**config.mk**
```make
export PLATFORM = ihp-sg13g2
export DESIGN_NAME = decoder_4x16
export DESIGN_NICKNAME = d
export VERILOG_FILES = /design/src/rtl/decoder_4x16.sv
export SDC_FILE = /design/constraint.sdc
export NUM_CORES = 1
export LEC_CHECK = 0
export ABC_CLOCK_PERIOD_IN_PS = 800
export BUFFER_PORTS_ARGS = -buffer_cell sg13g2_buf_1
export CAP_MARGIN = 20
export CELL_PAD_IN_SITES_DETAIL_PLACEMENT = 0
export CELL_PAD_IN_SITES_GLOBAL_PLACEMENT = 1
export CORE_AREA = 18 18 81 84
export CTS_CLUSTER_DIAMETER = 50
export DETAILED_ROUTE_END_ITERATION = 7
export DIE_AREA = 0 0 99 102
export GPL_TIMING_DRIVEN = 0
export PLACE_DENSITY = 0.72
export RECOVER_POWER = 100
export SLEW_MARGIN = 10
export SYNTH_ARGS = -nofsm -noshare
export SYNTH_HDL_FRONTEND = slang
export SYNTH_SLANG_ARGS = --single-unit
```
**constraint.sdc**
```tcl
create_clock -name clk -period 0.8 [get_ports clk]
set_input_delay 0.24 -clock clk [delete_from_list [all_inputs] [get_ports clk]]
set_output_delay 0.24 -clock clk [all_outputs]
set_load 0.01 [all_outputs]
```
**src/rtl/decoder_4x16.sv**
```systemverilog
// Enabled 4-to-16 one-hot decoder. It provides a combinational view (y_comb)
// and an optionally registered view (y) with a valid flag that tracks en.
module decoder_4x16 #(
  parameter int REG_OUT = 1
) (
  input  logic        clk,
  input  logic        rst_n,
  input  logic        en,
  input  logic [3:0]  i,
  output logic [15:0] y,
  output logic [15:0] y_comb,
  output logic        valid
);

  logic [15:0] y_d;
  logic [15:0] y_q;
  logic        valid_d;
  logic        valid_q;

  // A full case keeps an X index from producing a stray strobe.
  function automatic logic [15:0] decode(input logic [3:0] idx);
    logic [15:0] r;
    case (idx)
      4'h0:    r = 16'h0001;
      4'h1:    r = 16'h0002;
      4'h2:    r = 16'h0004;
      4'h3:    r = 16'h0008;
      4'h4:    r = 16'h0010;
      4'h5:    r = 16'h0020;
      4'h6:    r = 16'h0040;
      4'h7:    r = 16'h0080;
      4'h8:    r = 16'h0100;
      4'h9:    r = 16'h0200;
      4'hA:    r = 16'h0400;
      4'hB:    r = 16'h0800;
      4'hC:    r = 16'h1000;
      4'hD:    r = 16'h2000;
      4'hE:    r = 16'h4000;
      4'hF:    r = 16'h8000;
      default: r = 16'h0000;
    endcase
    return r;
  endfunction

  always_comb begin
    y_comb  = en ? decode(i) : 16'h0000;
    y_d     = y_comb;
    valid_d = en;
  end

  // Output register stage: reset overrides enable.
  always_ff @(posedge clk) begin
    if (!rst_n) begin
      y_q     <= 16'h0000;
      valid_q <= 1'b0;
    end else begin
      y_q     <= y_d;
      valid_q <= valid_d;
    end
  end

  generate
    if (REG_OUT != 0) begin : g_reg
      assign y     = y_q;
      assign valid = valid_q;
    end else begin : g_direct
      assign y     = y_comb;
      assign valid = en;
    end
  endgenerate

endmodule

```
**ihp-sg13g2_excerpts/config.mk**
```make
# Excerpt of ihp-sg13g2/config.mk
# A value set with ?= is a default, which the design's own settings replace.
export DONT_USE_CELLS += \
sg13g2_lgcp_1 \
sg13g2_sighold \
sg13g2_slgcp_1 \
sg13g2_dfrbp_2
export IO_PLACER_V ?= Metal2
export IO_PLACER_H ?= Metal3
export CORE_MARGIN ?= 17.5
export PLACE_DENSITY ?= 0.65
export MIN_ROUTING_LAYER    ?= Metal2
export MAX_ROUTING_LAYER    ?= Metal5
```
**ihp-sg13g2_excerpts/tech.lef**
```lef
# Excerpt of ihp-sg13g2/lef/sg13g2_tech.lef
LAYER Metal2
  TYPE ROUTING ;
  DIRECTION VERTICAL ;
  PITCH 0.48 ;
  WIDTH 0.20 ;
END Metal2
LAYER Metal3
  TYPE ROUTING ;
  DIRECTION HORIZONTAL ;
  PITCH 0.42 ;
  WIDTH 0.20 ;
END Metal3
LAYER Metal4
  TYPE ROUTING ;
  DIRECTION VERTICAL ;
  PITCH 0.48 ;
  WIDTH 0.20 ;
END Metal4
LAYER Metal5
  TYPE ROUTING ;
  DIRECTION HORIZONTAL ;
  PITCH 0.42 ;
  WIDTH 0.20 ;
END Metal5
# Excerpt of ihp-sg13g2/lef/sg13g2_stdcell.lef
SITE CoreSite
  CLASS CORE ;
  SIZE 0.48 BY 3.78 ;
END CoreSite
```
**ihp-sg13g2_excerpts/setRC.tcl**
```tcl
# Excerpt of ihp-sg13g2/setRC.tcl
# Resistance in kohm and capacitance in pF, per um of wire. Final timing uses extracted values instead.
set_layer_rc -layer Metal2 -resistance 2.53519E-03 -capacitance 1.69121E-04
set_layer_rc -layer Metal3 -resistance 1.54329E-03 -capacitance 1.82832E-04
set_layer_rc -layer Metal4 -resistance 6.31424E-04 -capacitance 1.66454E-04
set_layer_rc -layer Metal5 -resistance 6.84051E-04 -capacitance 8.57431E-05
set_wire_rc -signal -resistance 2.07259E-03 -capacitance 1.73072E-04
set_wire_rc -clock -resistance 2.48603E-03 -capacitance 1.44812E-04
```
**ihp-sg13g2_excerpts/cells.lib**
```liberty
/* Parts of the Liberty data used for synthesis and timing (excerpt, values as in the source).
   Cells: for some kinds of gate, the type with the most instances after synthesis of the first run.
   Some cells of the worst setup path after synthesis of the first run are included. Delay tables
   are given for some arcs of that path. The other tables are samples, cut to their first index
   points. Everything else is left out. */
/* ihp-sg13g2/lib/sg13g2_stdcell_typ_1p20V_25C.lib */
library (sg13g2_stdcell_typ_1p20V_25C) {
  delay_model : table_lookup;
  capacitive_load_unit (1,pf);
  leakage_power_unit : "1pW";
  time_unit : "1ns";
  voltage_unit : "1V";
  nom_temperature : 25;
  nom_voltage : 1.2;
  operating_conditions (sg13g2_stdcell_typ_1p20V_25C) {
    process : 1;
    temperature : 25;
    voltage : 1.2;
  }
  power_lut_template (POWER_7x7ds1) {
    variable_1 : input_transition_time;
    variable_2 : total_output_net_capacitance;
  }
  lu_table_template (TIMING_DELAY_7x7ds1) {
    variable_1 : input_net_transition;
    variable_2 : total_output_net_capacitance;
  }
  power_lut_template (passive_POWER_7x1ds1) {
    variable_1 : input_transition_time;
  }
  cell (sg13g2_buf_2) {
    area : 9.072;
    pin (X) {
      direction : "output";
      function : "A";
      max_capacitance : 0.6;
      timing () {
        related_pin : "A";
        timing_sense : positive_unate;
        timing_type : combinational;
        cell_fall (TIMING_DELAY_7x7ds1) {
          index_1 ("0.0186, 0.0966, 0.174, 0.3294, 0.6408, 1.263, 2.5074");
          index_2 ("0.001, 0.0468, 0.078, 0.1296, 0.216, 0.36, 0.6");
          values ( \
            "0.0610477, 0.122568, 0.157706, 0.215185, 0.311077, 0.470558, 0.736255", \
            "0.0973287, 0.160149, 0.195372, 0.252816, 0.348678, 0.508213, 0.773823", \
            "0.121182, 0.185907, 0.221283, 0.278717, 0.374545, 0.533945, 0.799671", \
            "0.154834, 0.224317, 0.259635, 0.317004, 0.4127, 0.572011, 0.837483", \
            "0.200369, 0.278554, 0.314848, 0.371552, 0.466412, 0.625818, 0.890958", \
            "0.25536, 0.348347, 0.386094, 0.442896, 0.537948, 0.696205, 0.961124", \
            "0.323575, 0.436744, 0.478766, 0.539276, 0.635419, 0.794093, 1.05872" \
          );
        }
      }
    }
    pin (A) {
      direction : "input";
      capacitance : 0.00261926;
    }
  }
  cell (sg13g2_buf_8) {
    area : 23.5872;
    cell_leakage_power : 692.69;
    pin (X) {
      direction : "output";
      function : "A";
      max_capacitance : 2.4;
    }
    pin (A) {
      direction : "input";
      capacitance : 0.00856578;
    }
  }
  cell (sg13g2_dfrbpq_1) {
    area : 48.9888;
    cell_leakage_power : 510.516;
    pin (Q) {
      direction : "output";
      function : "IQ";
      max_capacitance : 0.3;
    }
    pin (CLK) {
      direction : "input";
      capacitance : 0.00276968;
      internal_power () {
        rise_power (passive_POWER_7x1ds1) {
          index_1 ("0.0186, 0.0966, 0.174");
          values ( \
            "0.0110468, 0.0106605, 0.0106869" \
          );
        }
      }
    }
    pin (D) {
      direction : "input";
      capacitance : 0.00141962;
    }
    pin (RESET_B) {
      direction : "input";
      capacitance : 0.00508666;
    }
    ff (IQ,IQN) {
      clear : "RESET_B'";
      clocked_on : "CLK";
      next_state : "D";
    }
  }
  cell (sg13g2_nand2b_2) {
    area : 14.5152;
    cell_leakage_power : 207.93;
    pin (Y) {
      direction : "output";
      function : "!(!A_N*B)";
      max_capacitance : 0.6;
    }
    pin (A_N) {
      direction : "input";
      capacitance : 0.00219968;
    }
    pin (B) {
      direction : "input";
      capacitance : 0.00561566;
    }
  }
  cell (sg13g2_nor3_1) {
    area : 9.072;
    cell_leakage_power : 95.0841;
    pin (Y) {
      direction : "output";
      function : "!(A+B+C)";
      max_capacitance : 0.3;
      timing () {
        related_pin : "B";
        timing_sense : negative_unate;
        timing_type : combinational;
        cell_rise (TIMING_DELAY_7x7ds1) {
          index_1 ("0.0186, 0.0966, 0.174, 0.3294, 0.6408, 1.263, 2.5074");
          index_2 ("0.001, 0.0234, 0.039, 0.0648, 0.108, 0.18, 0.3");
          values ( \
            "0.0713288, 0.270165, 0.406929, 0.632144, 1.00944, 1.63824, 2.68612", \
            "0.0964829, 0.298894, 0.436026, 0.66196, 1.03993, 1.66866, 2.71678", \
            "0.112423, 0.325133, 0.462346, 0.688677, 1.06671, 1.69619, 2.74478", \
            "0.133441, 0.375226, 0.51581, 0.743072, 1.12124, 1.75103, 2.80035", \
            "0.161297, 0.45986, 0.614888, 0.851935, 1.23404, 1.86441, 2.91316", \
            "0.203621, 0.587076, 0.772111, 1.03961, 1.44614, 2.08793, 3.13766", \
            "0.268895, 0.768212, 1.00489, 1.33168, 1.80298, 2.50073, 3.58586" \
          );
        }
      }
      internal_power () {
        related_pin : "C";
        rise_power (POWER_7x7ds1) {
          index_1 ("0.0186, 0.0966, 0.174");
          index_2 ("0.001, 0.0234, 0.039");
          values ( \
            "0.00333837, 0.00370559, 0.00369836", \
            "0.00318666, 0.00346449, 0.00348144", \
            "0.00331901, 0.00340182, 0.00341942" \
          );
        }
      }
    }
    pin (A) {
      direction : "input";
      capacitance : 0.00301098;
    }
    pin (B) {
      direction : "input";
      capacitance : 0.00302226;
    }
    pin (C) {
      direction : "input";
      capacitance : 0.00289876;
    }
  }
  cell (sg13g2_or2_1) {
    area : 9.072;
    pin (X) {
      direction : "output";
      function : "(A+B)";
      max_capacitance : 0.3;
      timing () {
        related_pin : "A";
        timing_sense : positive_unate;
        timing_type : combinational;
        cell_fall (TIMING_DELAY_7x7ds1) {
          index_1 ("0.0186, 0.0966, 0.174, 0.3294, 0.6408, 1.263, 2.5074");
          index_2 ("0.001, 0.0234, 0.039, 0.0648, 0.108, 0.18, 0.3");
          values ( \
            "0.0927283, 0.157376, 0.193404, 0.251186, 0.347438, 0.507274, 0.773598", \
            "0.122088, 0.187558, 0.223618, 0.281505, 0.377676, 0.537585, 0.803749", \
            "0.142595, 0.209748, 0.246085, 0.304107, 0.400403, 0.56034, 0.826462", \
            "0.172335, 0.242905, 0.279786, 0.338107, 0.434607, 0.594686, 0.861024", \
            "0.213307, 0.291009, 0.328787, 0.387454, 0.484162, 0.64445, 0.910705", \
            "0.26711, 0.357022, 0.396859, 0.456482, 0.553222, 0.713341, 0.979829", \
            "0.336375, 0.446058, 0.490839, 0.553883, 0.653295, 0.813734, 1.08136" \
          );
        }
      }
    }
    pin (A) {
      direction : "input";
      capacitance : 0.00246875;
    }
    pin (B) {
      direction : "input";
      capacitance : 0.00229712;
    }
  }
}
```
* After elaboration in Yosys (flattened, before gate mapping) *
Memory sizes are Yosys's and may differ from the RTL's.
Cells that the tools add are included.
Widths: inputs -> output; s select.

cells by class
  div/mod/pow operators = 0
  $lt $le $gt $ge = 0
  shift operators = 0
  reduce and logical (&&, ||, !) cells = 0
  equal/unequal tests = 0
  $mul = 0
  bitwise logic cells = 0
  add/subtract/negate cells = 0
  mux-type cells = 1

operator list
  operator  count
  $mux 16   1

storage, ports and cells
  latch bits = 0
  ROM bits = 256
  memories = 1
  register bits after elaboration = 17
  word-level logic and storage cells = 4
  bits in writable memories = 0

memory list
  name             depth  bits a word  read ports  clocked after memory_dff  wr ports  line  RTL
  (no name shown)  16     16           1           0                         0         23    case (idx)

* Depth between registers and ports, before layout *
Gate-level depths: netlist of the first run.
An unclocked memory read counts as a cell.

  depth in word-level cells = 2
  gate-level depth with buffers = 3
  gate-level depth less buffers = 2

* Least setup slack after synthesis of the first run *
No wires, ideal clock.

  kind = input port to output port
  from = input port i[1]
  to = output port y_comb[0]
  path buffers = 1
  data required time = 0.560 ns
  arrival = 0.588 ns
  stages = 3
  path slack = -0.028 ns
  path through = or2_1 -> buf_2 -> nor3_1

between the ends
  longest elaborated chain between the ends = 2

ends and longest elaborated chain
  what           line  RTL
  from (decl)    9     input logic [3:0] i,
  $mem_v2 16x16  --
  $mux 16        46    y_comb = en ? decode(i) : 16'h0000;
  to (decl)      11    output logic [15:0] y_comb,

No other way between the ends.

* Worst setup path after layout of the first run *
Same ends and word-level chain as after synthesis.

* Cells and area after synthesis of the first run, for the excerpt's cell types *
instances and area
  library cell                  count  area (µm²)
  dfrbpq_1                      17     832.8
  nor3_1                        16     145.2
  nand2b_2                      4      58.1
  buf_8                         1      23.6
  buf_2                         1      9.1
  or2_1                         1      9.1
  types not in the excerpt (8)  26     214.1
  total                         66     1291.9

* Worst setup path after synthesis of the first run, arc by arc *
No wires, ideal clock.

start of the path
  kind = input port to output port
  arrival at the input port = 0.2400 ns

arcs
  library cell  pins    transitions   slew at the input (ns)  load capacitance (pF)  cell delay (ns)  output arrival (ns)
  or2_1         A to X  fall to fall  0.0000                  0.0026                 0.0903           0.3303
  buf_2         A to X  fall to fall  0.0265                  0.0242                 0.0960           0.4262
  nor3_1        B to Y  fall to rise  0.0495                  0.0100                 0.1618           0.5880

at the end point
  arrival = 0.5880 ns
  data required time = 0.5600 ns
  path slack = -0.0280 ns

==> results of run 1 <==
layout make-up:
| class | count | area (um2) | share of cell area |
|---|---|---|---|
| timing repair buffer | 65 | 696.7 | 0.3107 |
| clock buffer | 5 | 45.36 | 0.02023 |
| sequential | 17 | 832.8 | 0.3714 |
| tie | 17 | 123.4 | 0.05502 |
| clock inverter | 3 | 16.33 | 0.007282 |
| buffer | 1 | 45.36 | 0.02023 |
| multi-input combinational | 45 | 482.6 | 0.2152 |
layer usage:
metal | routed length (um) | up-vias
Metal4 | 33 | 0
Metal5 | 0 | -
Metal3 | 1336 | 13
Metal2 | 2080 | 307
Metal1 | - | 389
placed cells by master, fill, tap and decap left out:
cell type        synthesis  final
sg13g2_buf_1             0     40
sg13g2_buf_2             1     23
sg13g2_dfrbpq_1         17     17
sg13g2_tiehi             1     17
sg13g2_nor2_1           16     12
sg13g2_nor3_2            0      9
sg13g2_nor3_1           16      7
sg13g2_buf_16            0      5
sg13g2_nor2_2            0      4
sg13g2_nand2b_2          4      3
sg13g2_inv_1             0      3
sg13g2_nand3b_1          2      2
sg13g2_nand2_1           3      2
sg13g2_buf_8             1      2
sg13g2_nand3_1           1      1
sg13g2_or2_1             1      1
sg13g2_nand2_2           0      1
sg13g2_nand2b_1          0      1
sg13g2_nand4_1           1      1
sg13g2_and2_1            1      1
sg13g2_buf_4             1      1
cell families after synthesis:
group                  after synthesis
AND/OR/NAND/NOR                     45
flip-flops                          17
buffers and inverters                3
other                                1
worst max path at each step:
| stage | startpoint | end | slack [ps] | depth (start not counted) |
|---|---|---|---|---|
| 6_report | i[1] | y_comb[0] | -120 | 4 |
| 5_1_grt | i[2] | y_comb[8] | -160 | 4 |
| 4_1_cts | i[2] | y_comb[8] | -160 | 5 |
| 3_5_place_dp | i[3] | y_comb[3] | -380 | 6 |
| 3_3_place_gp | i[0] | y_comb[3] | -260 | 4 |
| 2_1_floorplan | i[3] | y_comb[1] | -10 | 3 |
per-stage QoR:
| stage | TNS (ps) | hold WS [ps] | setup slack [ps] | area (um2) |
|---|---|---|---|---|
| floorplan | -83.70 | 326.5 | -13.89 | 1415 |
| finish | -1873 | 195.7 | -123.3 | 2243 |
| global placement | -3267 | 444.7 | -261.4 | 1691 |
| CTS | -2031 | 206.4 | -156.7 | 2108 |
| detailed placement | -6149 | 447.3 | -379.9 | 1706 |
| global route | -2444 | 166.8 | -163.0 | 2243 |
registers in the layout (all words and copies together), names as in the netlist:
name   cells
y         16
valid      1
power by group:
| part | internal, uW | switching (uW) | total, uW |
|---|---|---|---|
| clock network | 135 | 190 | 325 |
| registers | 1150 | 1.17 | 1160 |
| logic | 101 | 89.2 | 190 |
| total | 1390 | 280 | 1670 |
timing repair:
action,in CTS,in global routing
gates cloned,0,0
setup endpoints to repair,16,17
gates resized for setup,43,14
setup buffers,19,10
pin swaps,10,12
==> impl_summary.txt, run 1 <==
----------------------------------------------------
[Global routing]
  Largest net degree at the start of global routing ... 9
  Gr ovfl total ... 0
  Via count of the first global-routing pass ... between 600 and 700
  Global routing usage on Metal4 ... 0
  Number of antenna violations at the first check in global routing ... 0
  Global-route wire length before repair ... between 4000 and 5000 um
  GRT Max-Usage Layer ... Metal2
  Overall fraction of global-route tracks in use ... 0.04819
  Metal2 layer usage reported by global route ... 0.1312
  Global routing usage on Metal3 ... 0.06800

[Detailed routing]
  Antenna Nets Post-Route ... 0
  Vias post-DR ... 709
  Wire length reported by the detailed router ... 3451 um
  Number of detailed-route iterations in the first pass ... 4
  Initial detailed-routing violation count ... 33
  Total DRC errors in the routed layout ... 0
  Vias per cell ... 4.634
  WL per Instance ... approximately 23 um

[Timing]
  Max-fanout violation count ... 0
  Final-report setup violation count ... 24
  Unrepaired setup endpoints after global routing ... yes
  Transition time at the pin with the least slew margin ... 271.2 ps
  Min Clock Period, post-route ... 923.3 ps
  FMAX ... between 1000 and 1500 MHz
  Post-route worst setup slack ... -123.3 ps
  Slew HR ... 0.8919
  Crit share post-route ... 1.154
  Final slew viol count ... 0
  Count of endpoints failing hold in the final timing report ... 0

[Clocking]
  H-tree levels ... 2
  Clock Pin Slew Worst Setup and Hold Paths ... about 60 ps
  Buffers from clock root to sink, at most ... 2
  Clock tree from TritonCTS ... built
  TritonCTS sink count ... 17
  TritonCTS buffer count ... 5
  Cell chosen for the clock root ... sg13g2_buf_2
  Hold-fix buffer count after cts ... 0

[Synthesis]
  Mux share of post-synthesis cell area ... 0
  Cell area after synthesis ... around 0.0013 mm2
  Distinct cell type count of the synthesized netlist ... 14
  Average size of a mapped cell ... slightly below 20 um2
  Number of warnings reported in the yosys synthesis log ... 1
  Number of synthesized register bits ... 17
  Sequential cell area fraction in the yosys report ... 0.6447
  Area share of xor/xnor cells in the synthesized design ... 0
  Share of the synthesized area in the top cell type ... 0.6447
  Post-Synthesis Cells ... 66
  Compound-Gate Fraction of Synth Area ... 0
  Largest area contributor in the netlist ... sg13g2_dfrbpq_1
  Cell types with the largest area share after synthesis ... sg13g2_dfrbpq_1 64%, sg13g2_nor3_1 11%, sg13g2_nor2_1 9.0%
  Main combinational cell family by area after synthesis ... simple AND/OR/NAND/NOR gates
  Dominant cell by count in the synthesized netlist ... sg13g2_dfrbpq_1
  Post-synthesis share of cell area spent on and, or, nand and nor gates ... 0.3132
  Commonest cells in the netlist ... 17 x sg13g2_dfrbpq_1, 16 x sg13g2_nor2_1, 16 x sg13g2_nor3_1, 4 x sg13g2_nand2b_2, 3 x sg13g2_nand2_1
  Most instantiated flip-flop cell in the synthesis netlist ... sg13g2_dfrbpq_1

[Pwr]
  Power density normalized to cell area ... roughly 740 mW/mm2
  Power after layout ... 1671 uW
  VDD IR max ... 0.002440 V
  Leak Pwr ... roughly 0.12 uW

[Setup path]
  Maximum cell stage delay along the critical path ... approximately 180 ps
  Chain of cells forming the critical path ... buf_16, or2_1, nor3_2, buf_2
  Crit Path Class ... in2out
  Cell with the biggest individual delay on the critical path ... sg13g2_or2_1
  Number of buffers and inverters on the critical path ... 2
  Arrival @ worst endpoint ... ~700 ps
  WP data required ... ~560 ps
  Startpoint types ... input pin
  CP top delay family ... simple AND/OR/NAND/NOR gates
  Maximum net fanout on the critical path ... 6
  Sort of element at the end of the critical path ... primary output

[Run status]
  Violations in the final reports ... negative setup slack
  Result of the run ... finished, violations left

[Floorplanning]
  Tap Cells ... 0
  I/O pin count ... 40
  Vertical die dimension ... 102 um
  Overall die area ... between 0.01 and 0.015 mm2
  Area of the core ... between 0.004 and 0.005 mm2
  Number of rows created at floorplan ... 17
  Die width ... roughly 99 um
  Initial core utilization ... 0.3222

[Cells and area]
  Ant diodes ... 0
  Post-synthesis to final-layout area growth ... 73.60%
  Non-filler instance count after layout ... about 150
  Layout filler cell count ... between 200 and 250
  Core utilization of the finished layout ... 0.5593
  Final net count ... between 150 and 200
  Share of final-layout standard cells stronger than drive strength 1 ... 0.3137

[Placed design]
  Final estimated routing congestion in global placement ... 0.5133
  Port Buffers ... 38
  HPWL after detailed placement ... 2148 um
  Placed cells ... between 100 and 150

[Flow run]
  Max-cap check violation count ... 0

[Min path]
  Class of the tightest hold or removal check ... in2reg
  Sink of the worst hold path ... valid
  Min-Delay Path Depth ... 2
  Launch point of the worst hold path ... en

----------------------------------------------------
Note: power is estimated with default switching activity, not from simulation.
==> run 2, diff against run 1 <==
- PLACE_DENSITY: 0.72 -> 0.79
==> run 2 against run 1 <==
Against the previous run: the run still ends with negative setup slack unresolved; setup slack worse by 15 ps; die area unchanged; cell count down 5.9%; hold slack gained 16 ps; design area down 6.4%; largest cell class unchanged; sequential power barely moved; global-route usage is 0.063 points lower.
==> impl_summary.txt, run 2 (synthesized netlist as in run 1, its figures left out) <==
----------------------------------------------------
[Cells and area]
  Final net count ... 150
  Post-synthesis to final-layout area growth ... 62.50%
  Ant diodes ... 0
  Commonest cells after routing, fill and taps aside ... 33 x sg13g2_buf_1, 22 x sg13g2_buf_2, 17 x sg13g2_dfrbpq_1, 17 x sg13g2_tiehi, 13 x sg13g2_nor2_1
  Flip-flop count of the largest register after layout ... 16
  Layout filler cell count ... ~240
  Share of final-layout standard cells stronger than drive strength 1 ... 0.2847
  Commonest non-fill, non-tap cell in the layout ... sg13g2_buf_1

[Run status]
  Result of the run ... finished, violations left
  Violations in the final reports ... negative setup slack

[Clocking]
  TritonCTS sink count ... 17
  Clock tree from TritonCTS ... built
  TritonCTS buffer count ... 5
  H-tree levels ... 2
  Cell chosen for the clock root ... sg13g2_buf_2
  Buffers from clock root to sink, at most ... 2
  Clock Pin Slew Worst Setup and Hold Paths ... 60 ps
  Hold-fix buffer count after cts ... 0

[Global routing]
  Overall fraction of global-route tracks in use ... 0.04756
  Largest net degree at the start of global routing ... 9
  Number of antenna violations at the first check in global routing ... 0
  Gr ovfl total ... 0
  Global-route wire length before repair ... roughly 5000 um
  Via count of the first global-routing pass ... 687

[Placed design]
  HPWL after detailed placement ... between 2000 and 2500 um
  Port Buffers ... 38
  Final estimated routing congestion in global placement ... approximately 0.54

[Detailed routing]
  Antenna Nets Post-Route ... 0
  WL per Instance ... about 23 um
  Total Metal3 wirelength after detailed routing ... about 1400 um
  Initial detailed-routing violation count ... 37
  Vias post-DR ... 660
  Number of detailed-route iterations in the first pass ... 3
  Wire length reported by the detailed router ... 3241 um
  Total DRC errors in the routed layout ... 0
  Metal4 WL ... 13 um
  Wire length on Metal2 ... 1831 um
  Vias per cell ... 4.583

[Min path]
  Class of the tightest hold or removal check ... in2reg

[Flow run]
  Max-cap check violation count ... 0

[Floorplanning]
  Initial core utilization ... 0.3222
  Number of rows created at floorplan ... 17
  I/O pin count ... 40
  Overall die area ... slightly above 0.01 mm2
  Die width ... roughly 99 um
  Area of the core ... roughly 0.004 mm2
  Tap Cells ... 0
  Vertical die dimension ... around 100 um

[Setup path]
  Sort of element at the end of the critical path ... primary output
  Maximum net fanout on the critical path ... 6
  Crit Path Class ... in2out
  Startpoint types ... input pin
  Arrival @ worst endpoint ... approximately 700 ps
  WP data required ... between 500 and 600 ps

[Timing]
  Count of endpoints failing hold in the final timing report ... 0
  Max-fanout violation count ... 0
  Unrepaired setup endpoints after global routing ... yes
  Transition time at the pin with the least slew margin ... just under 200 ps
  Min Clock Period, post-route ... about 940 ps
  Final-report setup violation count ... 16
  Post-route worst setup slack ... -137.8 ps
  Crit share post-route ... 1.172
  Final slew viol count ... 0
  Final worst hold slack ... about 210 ps
  FMAX ... between 1000 and 1500 MHz
  Slew HR ... 0.9227

[Pwr]
  Leak Pwr ... around 0.13 uW
  Power density normalized to cell area ... approximately 800 mW/mm2
  VDD IR max ... approximately 0.0057 V
  Power after layout ... between 1500 and 2000 uW

----------------------------------------------------
-- run 2: changes by cell type in the layout (fill, tap and decap cells not counted), sizes merged --
cell | previous run | this run
buf | 71 | 62
-- run 2: power breakdown --
group          total, uW  switching (uW)  internal, uW
clock                321             186           135
sequential          1160            1.34          1150
combinational        165            79.3          85.6
total               1640             267          1380
-- run 2: area by class of cell --
class	instances	area (um2)	area share
sequential	17	832.8	0.3967
timing repair buffer	56	591.5	0.2818
multi-input combinational	45	444.5	0.2118
tie	17	123.4	0.05877
clock buffer	5	45.36	0.02161
buffer	1	45.36	0.02161
clock inverter	3	16.33	0.007779
-- run 2: worst paths after layout --
| kind | from | end | slack, ps | cells after the start |
|---|---|---|---|---|
| min | en | valid | 210 | 2 |
| max | i[0] | y_comb[2] | -140 | 4 |
-- run 2: timing repair --
item                                   CTS  global route
setup endpoints to repair               16            16
cloned                                   0             0
setup buffers                           12             5
pin swaps                               13            15
endpoints found under the hold margin    0             0
gates resized for setup                 38             7
-- run 2: critical path, stage by stage --
cell and delay [ps]:
sg13g2_buf_16 60, sg13g2_nand2b_2 160, sg13g2_nor3_2 120, sg13g2_buf_2 110
-- run 2: through the flow --
stage          std cells  utilization  area, um2  worst slack (ps)  TNS [ps]
6_report             144       0.5235       2099            -137.8     -1464
5_1_grt              144       0.5235       2099            -175.2     -2028
4_1_cts              140       0.5045       2023            -158.0     -2220
3_5_place_dp         122       0.4253       1706            -394.1     -5872
3_3_place_gp         120       0.4217       1691            -281.3     -3408
2_1_floorplan         82            -       1415            -13.89    -83.70
-- run 2: metal layers --
layer,GRT usage,vias to the layer above,part of all wire
Metal1,-,370,-
Metal2,0.1274,288,0.56
Metal3,0.06875,2,0.43
Metal4,0,0,0.0040
Metal5,0,-,0
==> run 3, diff against run 2 <==
- SKIP_LAST_GASP: unset -> 1
==> run 3 against run 2 <==
Against the previous run: the flow still finishes with violations (negative setup slack); setup slack improved by 1.8 ps; count of clock-buffer cells in the layout is the same; via count increased by 1.8%; sequential share of layout area decreased by 0.37 points; design area increased by 0.95%; critical endpoint unchanged; fmax is 0.20% higher; utilization increased by 0.50 points.
==> impl_summary.txt, run 3 (synthesized netlist as in run 1, its figures left out) <==
----------------------------------------------------
[Run status]
  Result of the run ... finished, violations left
  Violations in the final reports ... negative setup slack

[Setup path]
  WP data required ... ~560 ps
  Chain of cells forming the critical path ... buf_16, nand2b_2, nor3_2, buf_2
  Arrival @ worst endpoint ... 700 ps
  Startpoint types ... input pin
  CP top delay family ... simple AND/OR/NAND/NOR gates
  Maximum cell stage delay along the critical path ... around 160 ps
  Sort of element at the end of the critical path ... primary output
  Cell with the biggest individual delay on the critical path ... sg13g2_nand2b_2
  Maximum net fanout on the critical path ... 6
  Number of buffers and inverters on the critical path ... 2
  Crit Path Class ... in2out

[Timing]
  Max-fanout violation count ... 0
  FMAX ... approximately 1100 MHz
  Final slew viol count ... 0
  Min Clock Period, post-route ... between 900 and 1000 ps
  Slew HR ... 0.9266
  Crit share post-route ... 1.170
  Final-report setup violation count ... 16
  Transition time at the pin with the least slew margin ... between 150 and 200 ps
  Post-route worst setup slack ... -136.0 ps
  Count of endpoints failing hold in the final timing report ... 0
  Unrepaired setup endpoints after global routing ... yes

[Cells and area]
  FF+latch area ... 832.8 um2
  Non-filler instance count after layout ... about 150
  Commonest cells after routing, fill and taps aside ... 35 x sg13g2_buf_1, 22 x sg13g2_buf_2, 17 x sg13g2_dfrbpq_1, 17 x sg13g2_tiehi, 13 x sg13g2_nor2_1
  Share of final-layout standard cells stronger than drive strength 1 ... 0.2877
  Layout filler cell count ... around 240
  Commonest non-fill, non-tap cell in the layout ... sg13g2_buf_1
  Ant diodes ... 0
  Post-synthesis to final-layout area growth ... 64.04%
  Final Cell Area ... between 0.002 and 0.0025 mm2
  Core utilization of the finished layout ... 0.5285
  Final net count ... between 150 and 200
  Area used by multi-input combinational logic ... 450.0 um2
  Flip-flop count of the largest register after layout ... 16

[Clocking]
  H-tree levels ... 2
  Buffers from clock root to sink, at most ... 2
  TritonCTS sink count ... 17
  Clock Pin Slew Worst Setup and Hold Paths ... around 60 ps
  Clock tree from TritonCTS ... built
  Cell chosen for the clock root ... sg13g2_buf_2
  TritonCTS buffer count ... 5

[Global routing]
  Gr ovfl total ... 0
  Largest net degree at the start of global routing ... 9
  Via count of the first global-routing pass ... 692
  Number of antenna violations at the first check in global routing ... 0
  Overall fraction of global-route tracks in use ... 0.04798
  Global-route wire length before repair ... 4946 um

[Floorplanning]
  Tap Cells ... 0
  Overall die area ... roughly 0.010 mm2
  I/O pin count ... 40
  Die width ... 99 um
  Initial core utilization ... 0.3222
  Number of rows created at floorplan ... 17
  Area of the core ... about 0.004 mm2
  Vertical die dimension ... approximately 100 um

[Min path]
  Class of the tightest hold or removal check ... in2reg
  Min-Delay Path Depth ... 2
  Launch point of the worst hold path ... en
  Sink of the worst hold path ... valid

[Pwr]
  Sw Ratio ... 0.1624
  Reg power frac ... 0.703
  Leak Pwr ... 0.1296 uW
  Gate power share ... 0.102
  Power after layout ... 1645 uW
  Power density normalized to cell area ... between 700 and 800 mW/mm2
  Internal power ... 1378 uW
  P_sw ... roughly 270 uW
  VDD IR max ... between 0.005 and 0.006 V
  Clock network fraction of design power ... 0.195

[Placed design]
  Final estimated routing congestion in global placement ... around 0.54
  Post-detailed-placement cell area ... between 0.0015 and 0.002 mm2
  Port Buffers ... 38
  HPWL after detailed placement ... roughly 2400 um
  Placed cells ... roughly 120

[Detailed routing]
  Wire length on Metal2 ... around 1800 um
  Wire length reported by the detailed router ... ~3300 um
  Total Metal3 wirelength after detailed routing ... 1366 um
  Metal4 WL ... ~45 um
  Number of detailed-route iterations in the first pass ... 4
  WL per Instance ... about 22 um
  Antenna Nets Post-Route ... 0
  Vias per cell ... 4.603
  Total DRC errors in the routed layout ... 0
  Uppermost layer routed ... Metal4
  Initial detailed-routing violation count ... 49
  Vias post-DR ... approximately 670

[Flow run]
  Max-cap check violation count ... 0

----------------------------------------------------
## run 3: cell count changes in the layout (fill, tap and decap cells not counted), sizes merged
| cell | change |
|---|---|
| buf | +2 |
## run 3: final cells by class
cell class | instances | area share
plain buffers | 1 | 0.02140
clock buffers | 5 | 0.02140
clock inverters | 3 | 0.007705
multi-input cells | 45 | 0.2123
flip-flops and latches | 17 | 0.3930
tie cells | 17 | 0.05822
repair buffers | 58 | 0.2860
## run 3: metal layers
metal,vias to the layer above,global-route usage
Metal1,374,-
Metal2,283,0.1293
Metal3,15,0.06875
Metal4,0,0
Metal5,-,0
## run 3: repair_timing
action,CTS,global route
setup endpoints to repair,16,16
gates resized for setup,36,9
hold buffers,0,0
gates cloned,0,0
pin swaps,13,16
setup buffers,12,7
## run 3: stage by stage
step	hold WS, ps	setup TNS, ps	worst slack, ps
final	211.5	-1471	-136.0
after global routing	198.0	-2036	-174.0
after CTS	214.4	-2229	-158.3
after detailed placement	449.0	-5872	-394.1
after global placement	448.3	-3408	-281.3
after floorplan	326.5	-83.70	-13.89
## run 3: worst max-delay path by stage
stage / from / endpoint / slack (ps) / cells after the start
5_1_grt: i[0] / y_comb[2] / -170 / 4
3_3_place_gp: i[0] / y_comb[3] / -280 / 4
6_report: i[0] / y_comb[2] / -140 / 4
4_1_cts: i[2] / y_comb[11] / -160 / 5
2_1_floorplan: i[3] / y_comb[1] / -10 / 3
3_5_place_dp: i[3] / y_comb[3] / -390 / 6
## run 3: power groups by stage
| stage | combinational [uW] | sequential [uW] | clock, uW |
|---|---|---|---|
| after floorplan | 60.2 | 1180 | 0 |
| after global placement | 98.8 | 1170 | 0 |
| after detailed placement | 103 | 1170 | 0 |
| after CTS | 143 | 1150 | 337 |
| after global routing | 185 | 1150 | 366 |
| final | 167 | 1160 | 322 |
